`src/rtl/hazard_pkg.sv`:
```
// hazard_pkg: types, constants and helpers shared by hazard_unit and its shadow pipeline.
package hazard_pkg;

  localparam int REG_AW = 5;

  // Execute-stage operand source select.
  typedef enum logic [1:0] {
    FWD_RF = 2'b00,
    FWD_W  = 2'b01,
    FWD_M  = 2'b10
  } fwd_sel_t;

  // Writeback source of an instruction.
  typedef enum logic [1:0] {
    RES_ALU = 2'b00,
    RES_MEM = 2'b01,
    RES_PC4 = 2'b10
  } result_src_t;

  // Per-stage metadata carried down the shadow pipeline.
  typedef struct packed {
    logic [REG_AW-1:0] rd;
    logic              reg_write;
    logic              load;
  } stage_meta_t;

  // True when the stage writes a non-x0 register that matches rs.
  function automatic logic writes_reg(input stage_meta_t m, input logic [REG_AW-1:0] rs);
    return m.reg_write && (m.rd != '0) && (m.rd == rs);
  endfunction

endpackage

```
`src/rtl/hazard_shadow_pipe.sv`:
```
// hazard_shadow_pipe: E/M/W metadata register chain mirroring the datapath pipeline.
// A flush turns the E entry into a bubble; M and W always advance.
module hazard_shadow_pipe
  import hazard_pkg::*;
(
  input  logic              clk,
  input  logic              rst_n,
  input  logic              flush_i,
  input  stage_meta_t       meta_d_i,
  input  logic [REG_AW-1:0] rs1_d_i,
  input  logic [REG_AW-1:0] rs2_d_i,
  output stage_meta_t       meta_e_o,
  output logic [REG_AW-1:0] rs1_e_o,
  output logic [REG_AW-1:0] rs2_e_o,
  output stage_meta_t       meta_m_o,
  output stage_meta_t       meta_w_o
);

  stage_meta_t       meta_e_q, meta_m_q, meta_w_q;
  stage_meta_t       meta_e_d;
  logic [REG_AW-1:0] rs1_e_q, rs2_e_q, rs1_e_d, rs2_e_d;

  // E-stage next value: Decode fields, or an all-zero bubble on flush.
  always_comb begin
    meta_e_d = meta_d_i;
    rs1_e_d  = rs1_d_i;
    rs2_e_d  = rs2_d_i;
    if (flush_i) begin
      meta_e_d = '0;
      rs1_e_d  = '0;
      rs2_e_d  = '0;
    end
  end

  // Shadow registers advance every cycle; reset empties the whole pipe.
  always_ff @(posedge clk or negedge rst_n) begin
    if (!rst_n) begin
      meta_e_q <= '0;
      rs1_e_q  <= '0;
      rs2_e_q  <= '0;
      meta_m_q <= '0;
      meta_w_q <= '0;
    end else begin
      meta_e_q <= meta_e_d;
      rs1_e_q  <= rs1_e_d;
      rs2_e_q  <= rs2_e_d;
      meta_m_q <= meta_e_q;
      meta_w_q <= meta_m_q;
    end
  end

  assign meta_e_o = meta_e_q;
  assign rs1_e_o  = rs1_e_q;
  assign rs2_e_o  = rs2_e_q;
  assign meta_m_o = meta_m_q;
  assign meta_w_o = meta_w_q;

endmodule

```
`src/rtl/hazard_unit.sv`:
```
// hazard_unit: forwarding selects, load-use / RAW stalls and branch flushes for a
// 5-stage RISC-V pipeline, with a saturating stall-cycle counter.
// Build option: define HAZARD_FORWARD_EN to enable operand forwarding; without it the
// forward selects stay 00 and any E/M producer of a Decode source stalls Decode.
module hazard_unit #(
  parameter int REG_AW = 5,
  parameter int CNT_W  = 32
) (
  input  logic              clk,
  input  logic              rst_n,
  input  logic [REG_AW-1:0] rs1_d,
  input  logic [REG_AW-1:0] rs2_d,
  input  logic [REG_AW-1:0] rd_d,
  input  logic              reg_write_d,
  input  logic [1:0]        result_src_d,
  input  logic              pc_src_e,
  output logic [1:0]        forward_srcA_e,
  output logic [1:0]        forward_srcB_e,
  output logic              stall_f,
  output logic              stall_d,
  output logic              flush_d,
  output logic              flush_e,
  output logic [CNT_W-1:0]  stall_count
);

  // REG_AW must equal hazard_pkg::REG_AW; the shadow metadata struct is sized by the package.
  import hazard_pkg::*;

  stage_meta_t       meta_d, meta_e, meta_m, meta_w;
  logic [REG_AW-1:0] rs1_e, rs2_e;
  fwd_sel_t          fwd_a, fwd_b;
  logic              hazard;
  logic [CNT_W-1:0]  count_q, count_d;
  logic              unused_meta;

  assign meta_d = '{rd: rd_d, reg_write: reg_write_d, load: (result_src_d == RES_MEM)};

  hazard_shadow_pipe u_shadow (
    .clk      (clk),
    .rst_n    (rst_n),
    .flush_i  (flush_e),
    .meta_d_i (meta_d),
    .rs1_d_i  (rs1_d),
    .rs2_d_i  (rs2_d),
    .meta_e_o (meta_e),
    .rs1_e_o  (rs1_e),
    .rs2_e_o  (rs2_e),
    .meta_m_o (meta_m),
    .meta_w_o (meta_w)
  );

  // Not every shadow field is consumed in every build configuration.
  assign unused_meta = ^{rs1_e, rs2_e, meta_e, meta_m, meta_w};

  // Forward selection (M beats W) and the Decode stall condition for this build.
  always_comb begin
    fwd_a  = FWD_RF;
    fwd_b  = FWD_RF;
    hazard = 1'b0;
`ifdef HAZARD_FORWARD_EN
    if (writes_reg(meta_m, rs1_e))      fwd_a = FWD_M;
    else if (writes_reg(meta_w, rs1_e)) fwd_a = FWD_W;
    if (writes_reg(meta_m, rs2_e))      fwd_b = FWD_M;
    else if (writes_reg(meta_w, rs2_e)) fwd_b = FWD_W;
    // Only a load in E cannot be forwarded in time.
    hazard = meta_e.load && (meta_e.rd != '0) &&
             ((meta_e.rd == rs1_d) || (meta_e.rd == rs2_d));
`else
    // No bypass: hold Decode until every producer has reached W.
    hazard = writes_reg(meta_e, rs1_d) || writes_reg(meta_e, rs2_d) ||
             writes_reg(meta_m, rs1_d) || writes_reg(meta_m, rs2_d);
`endif
  end

  // Stall/flush arbitration: a taken branch overrides the stall; reset forces all low.
  always_comb begin
    stall_f = 1'b0;
    stall_d = 1'b0;
    flush_d = 1'b0;
    flush_e = 1'b0;
    if (rst_n) begin
      stall_f = hazard && !pc_src_e;
      stall_d = hazard && !pc_src_e;
      flush_d = pc_src_e;
      flush_e = hazard || pc_src_e;
    end
  end

  assign forward_srcA_e = fwd_a;
  assign forward_srcB_e = fwd_b;

  // Stall-cycle counter next value, saturating at all-ones.
  always_comb begin
    count_d = count_q;
    if (stall_d && (count_q != '1)) count_d = count_q + CNT_W'(1);
  end

  // Stall-cycle counter register.
  always_ff @(posedge clk or negedge rst_n) begin
    if (!rst_n) count_q <= '0;
    else        count_q <= count_d;
  end

  assign stall_count = count_q;

endmodule

```
`config.mk`:
```
export PLATFORM = asap7
export DESIGN_NAME = hazard_unit
export DESIGN_NICKNAME = d
export VERILOG_FILES = /design/src/rtl/hazard_pkg.sv /design/src/rtl/hazard_shadow_pipe.sv /design/src/rtl/hazard_unit.sv
export SDC_FILE = /design/constraint.sdc
export NUM_CORES = 1
export LEC_CHECK = 0
export BUFFER_PORTS_ARGS = -buffer_cell BUFx2_ASAP7_75t_R
export CAP_MARGIN = 5
export CORE_MARGIN = 3
export CORE_UTILIZATION = 45
export CORNER = TC
export CTS_CLUSTER_DIAMETER = 8
export DETAILED_ROUTE_END_ITERATION = 8
export MAX_ROUTING_LAYER = M5
export PLACE_DENSITY = 0.65
export REMOVE_ABC_BUFFERS = 1
export SYNTH_ARGS = -nofsm -noshare
export SYNTH_HDL_FRONTEND = slang
export SYNTH_HIERARCHICAL = 1
export SYNTH_MINIMUM_KEEP_SIZE = 0
export SYNTH_SLANG_ARGS = --single-unit
```
`constraint.sdc`:
```
# times in ps, capacitances in fF
create_clock -name clk -period 370 [get_ports clk]
set_input_delay 37 -clock clk [delete_from_list [all_inputs] [get_ports clk]]
set_output_delay 37 -clock clk [all_outputs]
set_load 2 [all_outputs]
```
==> results of run 1 <==
-- worst max-delay path, stage by stage, from the launching register on --
cell,delay (ps)
DFFASRHQNx1,64
INVx1,25
XNOR2x2,41
AND5x1,25
OA211x2,33
AO21x1,23
OA21x2,30
BUFx2,26
-- area by class of cell --
class / count / area [µm²]
well taps: 64 / 1.87
multi-input cells: 140 / 17.4
clock buffers: 6 / 0.569
fillers: 449 / 32.1
repair buffers: 68 / 5.07
inverters: 52 / 2.42
clock inverters: 2 / 0.160
tie cells: 48 / 2.10
flip-flops and latches: 44 / 16.7
-- repair_timing --
item | in CTS | in global routing
hold buffers | 6 | 0
gates cloned | 0 | 0
setup endpoints to repair | 2 | 3
hold endpoints to repair | 6 | 0
resized for setup | 1 | 5
setup buffers | 0 | 0
-- power by group through the flow --
stage	clock network, mW	logic [mW]	registers, mW
after floorplan	0	0.115	0.159
after global placement	0	0.154	0.161
after detailed placement	0	0.154	0.161
after CTS	0.0754	0.156	0.157
after global routing	0.0783	0.164	0.159
final	0.0736	0.154	0.157
-- layer usage --
metal  track usage, %  routed length, µm  up-vias  part of all wire, %
M6                  -                  0        0                    0
M3               7.75                355      141                   46
M1                  -                  -      960                    -
M4               2.30                 93       36                   12
M2               8.56                279     1335                   36
M5               1.74                 44        0                  5.7
M7                  -                  0        -                    0
-- path summary, 6_finish.rpt --
path / start / end / depth (start not counted)
max reg2reg: stall_count[23] / stall_count[11] / 7
min in group asynchronous: rst_n / u_shadow/meta_e_o[6] / 2
min: rd_d[0] / u_shadow/meta_e_o[2] / 3
max in group asynchronous: rst_n / stall_count[22] / 2
min reg2reg: u_shadow/meta_e_o[1] / u_shadow/meta_m_o[1] / 1
max: u_shadow/meta_e_o[5] / flush_e / 7
-- state kept, by name, summed over array words and instances, names as in the netlist --
| register | count |
|---|---|
| u_shadow/meta_m_o | 6 |
| u_shadow/meta_e_o | 6 |
| stall_count | 32 |
-- per-stage QoR --
stage / power, mW / util [%] / hold slack (ps)
6_report: 0.384 / 59.1 / 7.54
5_1_grt: 0.401 / 59.1 / 3.69
4_1_cts: 0.388 / 59.0 / 5.95
3_5_place_dp: 0.315 / 57.5 / 52.6
3_3_place_gp: 0.314 / 57.5 / 52.6
2_1_floorplan: 0.273 / - / 15.8
==> run_results.csv, run 1 <==
group,metric,value,unit
placement,hpwl,639,µm
power_and_ir_drop,power.switching,0.146,mW
clock_tree,clkSinkCount,44,
routing,wl_per_cell,1.82,µm
power_and_ir_drop,power.share.clock,19.2,%
run_status,outcome,"finished, final reports clean",
worst_setup_path,critPathMaxFanout,4,
global_routing,grt_pass1_wl,1230,µm
floorplan,dieArea,229,µm²
run,maxCapViolCount,0,
cells_and_area,final_cells,424,
worst_setup_path,crit_path_start_kind,"flip-flop",
placement,portBuffers,54,
timing,worst_pin_slew,142,ps
cells_and_area,layout_commonest_cell,"BUFx2",
timing,drv_slew,0,
power_and_ir_drop,p_leak,35.5,nW
clock_tree,clk_latency,56,ps
cells_and_area,final_area,46.3,µm²
routing,routed_wl,773,µm
clock_tree,cts_tree,"built",
power_and_ir_drop,ir_worst_vdd,2680,µV
placement,dp_cells,410,
cells_and_area,mostFrequentLayoutCells,"BUFx2 (65), INVx1 (46), DFFASRHQNx1 (44), TIEHIx1 (44), XNOR2x2 (31)",
timing,timing.slew.headroom,55.7,%
floorplan,core.rowCount,32,
power_and_ir_drop,switching_share,38.0,%
clock_tree,htreeDepth,2,
synthesis,syn_area_per_cell,0.151,µm²
worst_hold_path,hold_class,"in -> reg",
cells_and_area,drive_gt1_share,38.1,%
clock_tree,numCtsBuffers,5,
timing,final.setup.tns,0,ps
timing,worst_slack,11.1,ps
routing,drt_first_pass_iters,2,
routing,route.detailed.drc,0,
floorplan,die_w,15.1,µm
timing,setup_viol,0,
synthesis,syn_area,37.6,µm²
floorplan,ios,61,
timing,final.min_clock_period,359,ps
worst_setup_path,cp_data_required_time,333,ps
synthesis,postSynthCellCount,249,
clock_tree,cts_buffer_depth,2,
power_and_ir_drop,seqPwrFrac,40.8,%
routing,drtAntennaViolNets,0,
cells_and_area,area_growth,23.1,%
power_and_ir_drop,p_int,0.238,mW
placement,post_dp_cell_area,45.1,µm²
timing,hold_viol,0,
timing,fmax,2790,MHz
placement,gp_congestion,0.600,
worst_setup_path,crit_arrival,322,ps
placement,dp_slack,33.4,ps
global_routing,grt_max_degree,47,
routing,num_vias,2472,
timing,fin_crit_sh,97.0,%
floorplan,core_area,78.4,µm²
clock_tree,clk_pin_slew,40,ps
synthesis,yosysWarnings,33,
worst_setup_path,critical_path.endpoint_type,"output pin",
floorplan,initial_core_util,48.0,%
routing,viasPerCell,5.83,
global_routing,grt-ovfl-total,0,
routing,drt-initial-drc-count,58,
power_and_ir_drop,combPwrFrac,40.0,%
power_and_ir_drop,pwr_density_cell,8290,nW/µm²
timing,rsz0062_at_grt,"false",
worst_setup_path,r2r_setup_slack,24,ps
cells_and_area,fin_nets,380,
global_routing,grt_pass1_vias,2408,
timing,finClkSkew,5.89,ps
global_routing,track_usage,5.40,%
worst_setup_path,crit_type,"reg -> out",
cells_and_area,num_antenna_cells,0,
clock_tree,clk_root_buffer_cell,"BUFx2",
floorplan,die_h,15.1,µm
(Power assumes the default switching activity.)
==> run 2: changes to the inputs <==
Settings changed: PLACE_DENSITY 0.65 to 0.67, SYNTH_HIERARCHICAL 1 to default, SYNTH_MINIMUM_KEEP_SIZE 0 to default.
==> run_results.csv, run 2 <==
group,metric,value,unit
run_status,outcome,"finished, violations left",
run_status,violations,"negative setup slack",
placement,hpwl,584,µm
power_and_ir_drop,pwr_density_cell,5960,nW/µm²
synthesis,ys_types,27,
cells_and_area,drive_gt1_share,44.5,%
worst_setup_path,regToRegStartpoint,"u_shadow.meta_m_o[2]",
synthesis,yosysWarnings,1,
routing,num_vias,2385,
worst_setup_path,crit_family,"flip-flops",
timing,fmax,2590,MHz
worst_setup_path,crit_type,"reg -> out",
power_and_ir_drop,combPwrFrac,23.7,%
cells_and_area,layout_commonest_cell,"BUFx2",
worst_setup_path,rr_worst_depth,8,
synthesis,ys_seq_elements,44,
worst_hold_path,hold_depth,3,
timing,final.setup.tns,-94.3,ps
placement,dp_cells,386,
clock_tree,numCtsBuffers,5,
timing,finClkSkew,6.87,ps
cells_and_area,final_cells,415,
synthesis,async_flop_share,100,%
clock_tree,clk_latency,57,ps
routing,wl_per_cell,1.83,µm
floorplan,initial_core_util,47.4,%
global_routing,track_usage,5.44,%
worst_setup_path,cp_num_cells,8,
cells_and_area,area_growth,31.9,%
routing,m4_length,104,µm
global_routing,grt_max_degree,47,
cells_and_area,num_antenna_cells,0,
worst_setup_path,critPathMaxFanout,6,
synthesis,ys_top_cells_by_count,"DFFASRHQNx1 (44), INVx1 (41), XNOR2x2 (40), OR3x1 (16), OR4x1 (13)",
worst_setup_path,crit_start,"u_shadow.meta_m_o[2]",
clock_tree,clk_root_buffer_cell,"BUFx2",
worst_setup_path,critical_path.endpoint_type,"output pin",
routing,drt_first_pass_iters,4,
timing,worst_slack,-16.0,ps
clock_tree,clkSinkCount,44,
worst_setup_path,path_cells,"XNOR2x2 > OR5x1 > AO221x1 > BUFx3 > NAND2x1 > OAI21x1 > INVx1 > BUFx3",
timing,rsz0062_at_grt,"true",
global_routing,grt-ovfl-total,0,
routing,routed_wl,761,µm
timing,final.min_clock_period,386,ps
routing,route.detailed.drc,0,
worst_setup_path,path_buf_inv,3,
cells_and_area,mostFrequentLayoutCells,"BUFx2 (63), DFFASRHQNx1 (44), TIEHIx1 (44)",
worst_setup_path,cp_data_required_time,333,ps
timing,hold_viol,0,
timing,timing.slew.headroom,77.6,%
timing,drv_slew,0,
placement,portBuffers,54,
cells_and_area,fillCellCount,430,
routing,wl_m3,360,µm
worst_setup_path,crit_top_cell,"BUFx3",
power_and_ir_drop,p_int,0.189,mW
floorplan,core_area,72.8,µm²
power_and_ir_drop,power.switching,0.0821,mW
power_and_ir_drop,seqPwrFrac,42.7,%
cells_and_area,fin_nets,373,
synthesis,syn_area,34.5,µm²
routing,drt-initial-drc-count,19,
synthesis,postSynthCellCount,219,
worst_setup_path,r2r_end,"stall_count[15]",
floorplan,ios,61,
floorplan,core.rowCount,31,
power_and_ir_drop,power.share.clock,33.6,%
run,maxCapViolCount,0,
power_and_ir_drop,p_leak,36.6,nW
synthesis,yosysTopAreaCell,"DFFASRHQNx1",
synthesis,synth_area_leaders,"DFFASRHQNx1 (48%), XNOR2x2 (19%), INVx1 (5.2%)",
clock_tree,htreeDepth,2,
worst_setup_path,critPathSlowestCell,"DFFASRHQNx1",
power_and_ir_drop,ir_worst_vdd,1890,µV
power_and_ir_drop,switching_share,30.3,%
routing,viasPerCell,5.75,
worst_setup_path,critPathMaxStageDelay,76,ps
synthesis,syn_area_per_cell,0.157,µm²
worst_setup_path,endpoint,"flush_e",
global_routing,grt_pass1_vias,2180,
global_routing,grt_pass1_wl,1140,µm
floorplan,die_w,14.8,µm
timing,worst_pin_slew,71.7,ps
synthesis,yosysMostFrequentCell,"DFFASRHQNx1",
worst_setup_path,r2r_setup_slack,-7,ps
placement,gp_congestion,0.569,
timing,setup_viol,18,
cells_and_area,largest_reg_flops,32,
clock_tree,cts_buffer_depth,2,
floorplan,dieArea,218,µm²
worst_setup_path,crit_arrival,349,ps
synthesis,ys_seq_area_share,48.4,%
clock_tree,cts_tree,"built",
routing,wl_m2,267,µm
worst_hold_path,hold_class,"in -> reg",
power_and_ir_drop,p_total,0.271,mW
timing,fin_crit_sh,104,%
synthesis,ys.flop_type,"DFFASRHQNx1",
routing,drtAntennaViolNets,0,
synthesis,synth_top_area_share,48.4,%
worst_setup_path,crit_path_start_kind,"flip-flop",
floorplan,die_h,14.8,µm
clock_tree,clk_pin_slew,39,ps
-- run 2: worst min path at each step --
stage	startpoint	end	slack, ps
after CTS	rd_d[4]	u_shadow.meta_e_o[6]	9
final	rd_d[1]	u_shadow.meta_e_o[3]	10
after global placement	u_shadow.meta_e_o[1]	u_shadow.meta_m_o[1]	53
after detailed placement	u_shadow.meta_e_o[1]	u_shadow.meta_m_o[1]	53
after floorplan	rst_n	stall_count[0]	16
after global routing	rd_d[1]	u_shadow.meta_e_o[3]	6
-- run 2: cells by family (layout without fill, tap and decap cells) --
kind of cell / after synthesis / count (layout) / share of synthesized area [%]
flip-flops: 44 / 44 / 48.4
buffers and inverters: 50 / 138 / 7.91
XOR/XNOR: 41 / 41 / 19.1
AND/OR/NAND/NOR: 66 / 66 / 18.9
AO/OA/AOI/OAI: 16 / 16 / 5.46
other: 2 / 48 / 0.254
-- run 2: stage by stage --
| stage | utilization [%] | hold WS [ps] | setup slack (ps) | cell area, µm² |
|---|---|---|---|---|
| after floorplan | - | 15.8 | -72.5 | 35.5 |
| after CTS | 61.4 | 8.83 | -20.6 | 44.7 |
| after global routing | 62.5 | 6.01 | -30.4 | 45.5 |
| after global placement | 58.6 | 52.8 | 5.40 | 42.6 |
| final | 62.5 | 9.79 | -16.0 | 45.5 |
| after detailed placement | 58.6 | 52.5 | 5.41 | 42.6 |
-- run 2: per-layer routing --
metal | vias to the layer above | track usage (%) | part of all wire (%)
M1 | 924 | - | -
M2 | 1302 | 8.24 | 35
M3 | 123 | 8.19 | 47
M4 | 36 | 2.83 | 14
M5 | 0 | 1.16 | 3.7
M6 | 0 | - | 0
M7 | - | - | 0
-- run 2: power groups by stage --
stage	clock, mW	combinational (mW)	sequential, mW
after floorplan	0	0.0343	0.122
final	0.0911	0.0643	0.116
after global routing	0.0957	0.0682	0.116
after global placement	0	0.0595	0.120
after CTS	0.0918	0.0621	0.116
after detailed placement	0	0.0598	0.120
-- run 2: layout make-up --
cell class	count	area (µm²)	area share (%)
sequential	44	16.7	36.7
timing repair buffer	89	7.14	15.7
tap	62	1.81	3.98
multi-input combinational	123	15.0	33.0
tie	48	2.10	4.62
clock buffer	8	0.948	2.08
inverter	41	1.79	3.94
-- run 2: worst min-delay path: cells and delay by family --
family	cells	cell delay (ps)
AND/OR/NAND/NOR	1	18
buffers and inverters	2	32
-- run 2: timing repair --
action                                  4_1_cts  5_1_grt
pin swaps                                     6       17
setup buffers                                 6        7
resized for setup                             4        6
hold endpoints to repair                     14        0
endpoints found under the setup margin        5       14
hold buffers                                  7        0
cloned                                        0        2
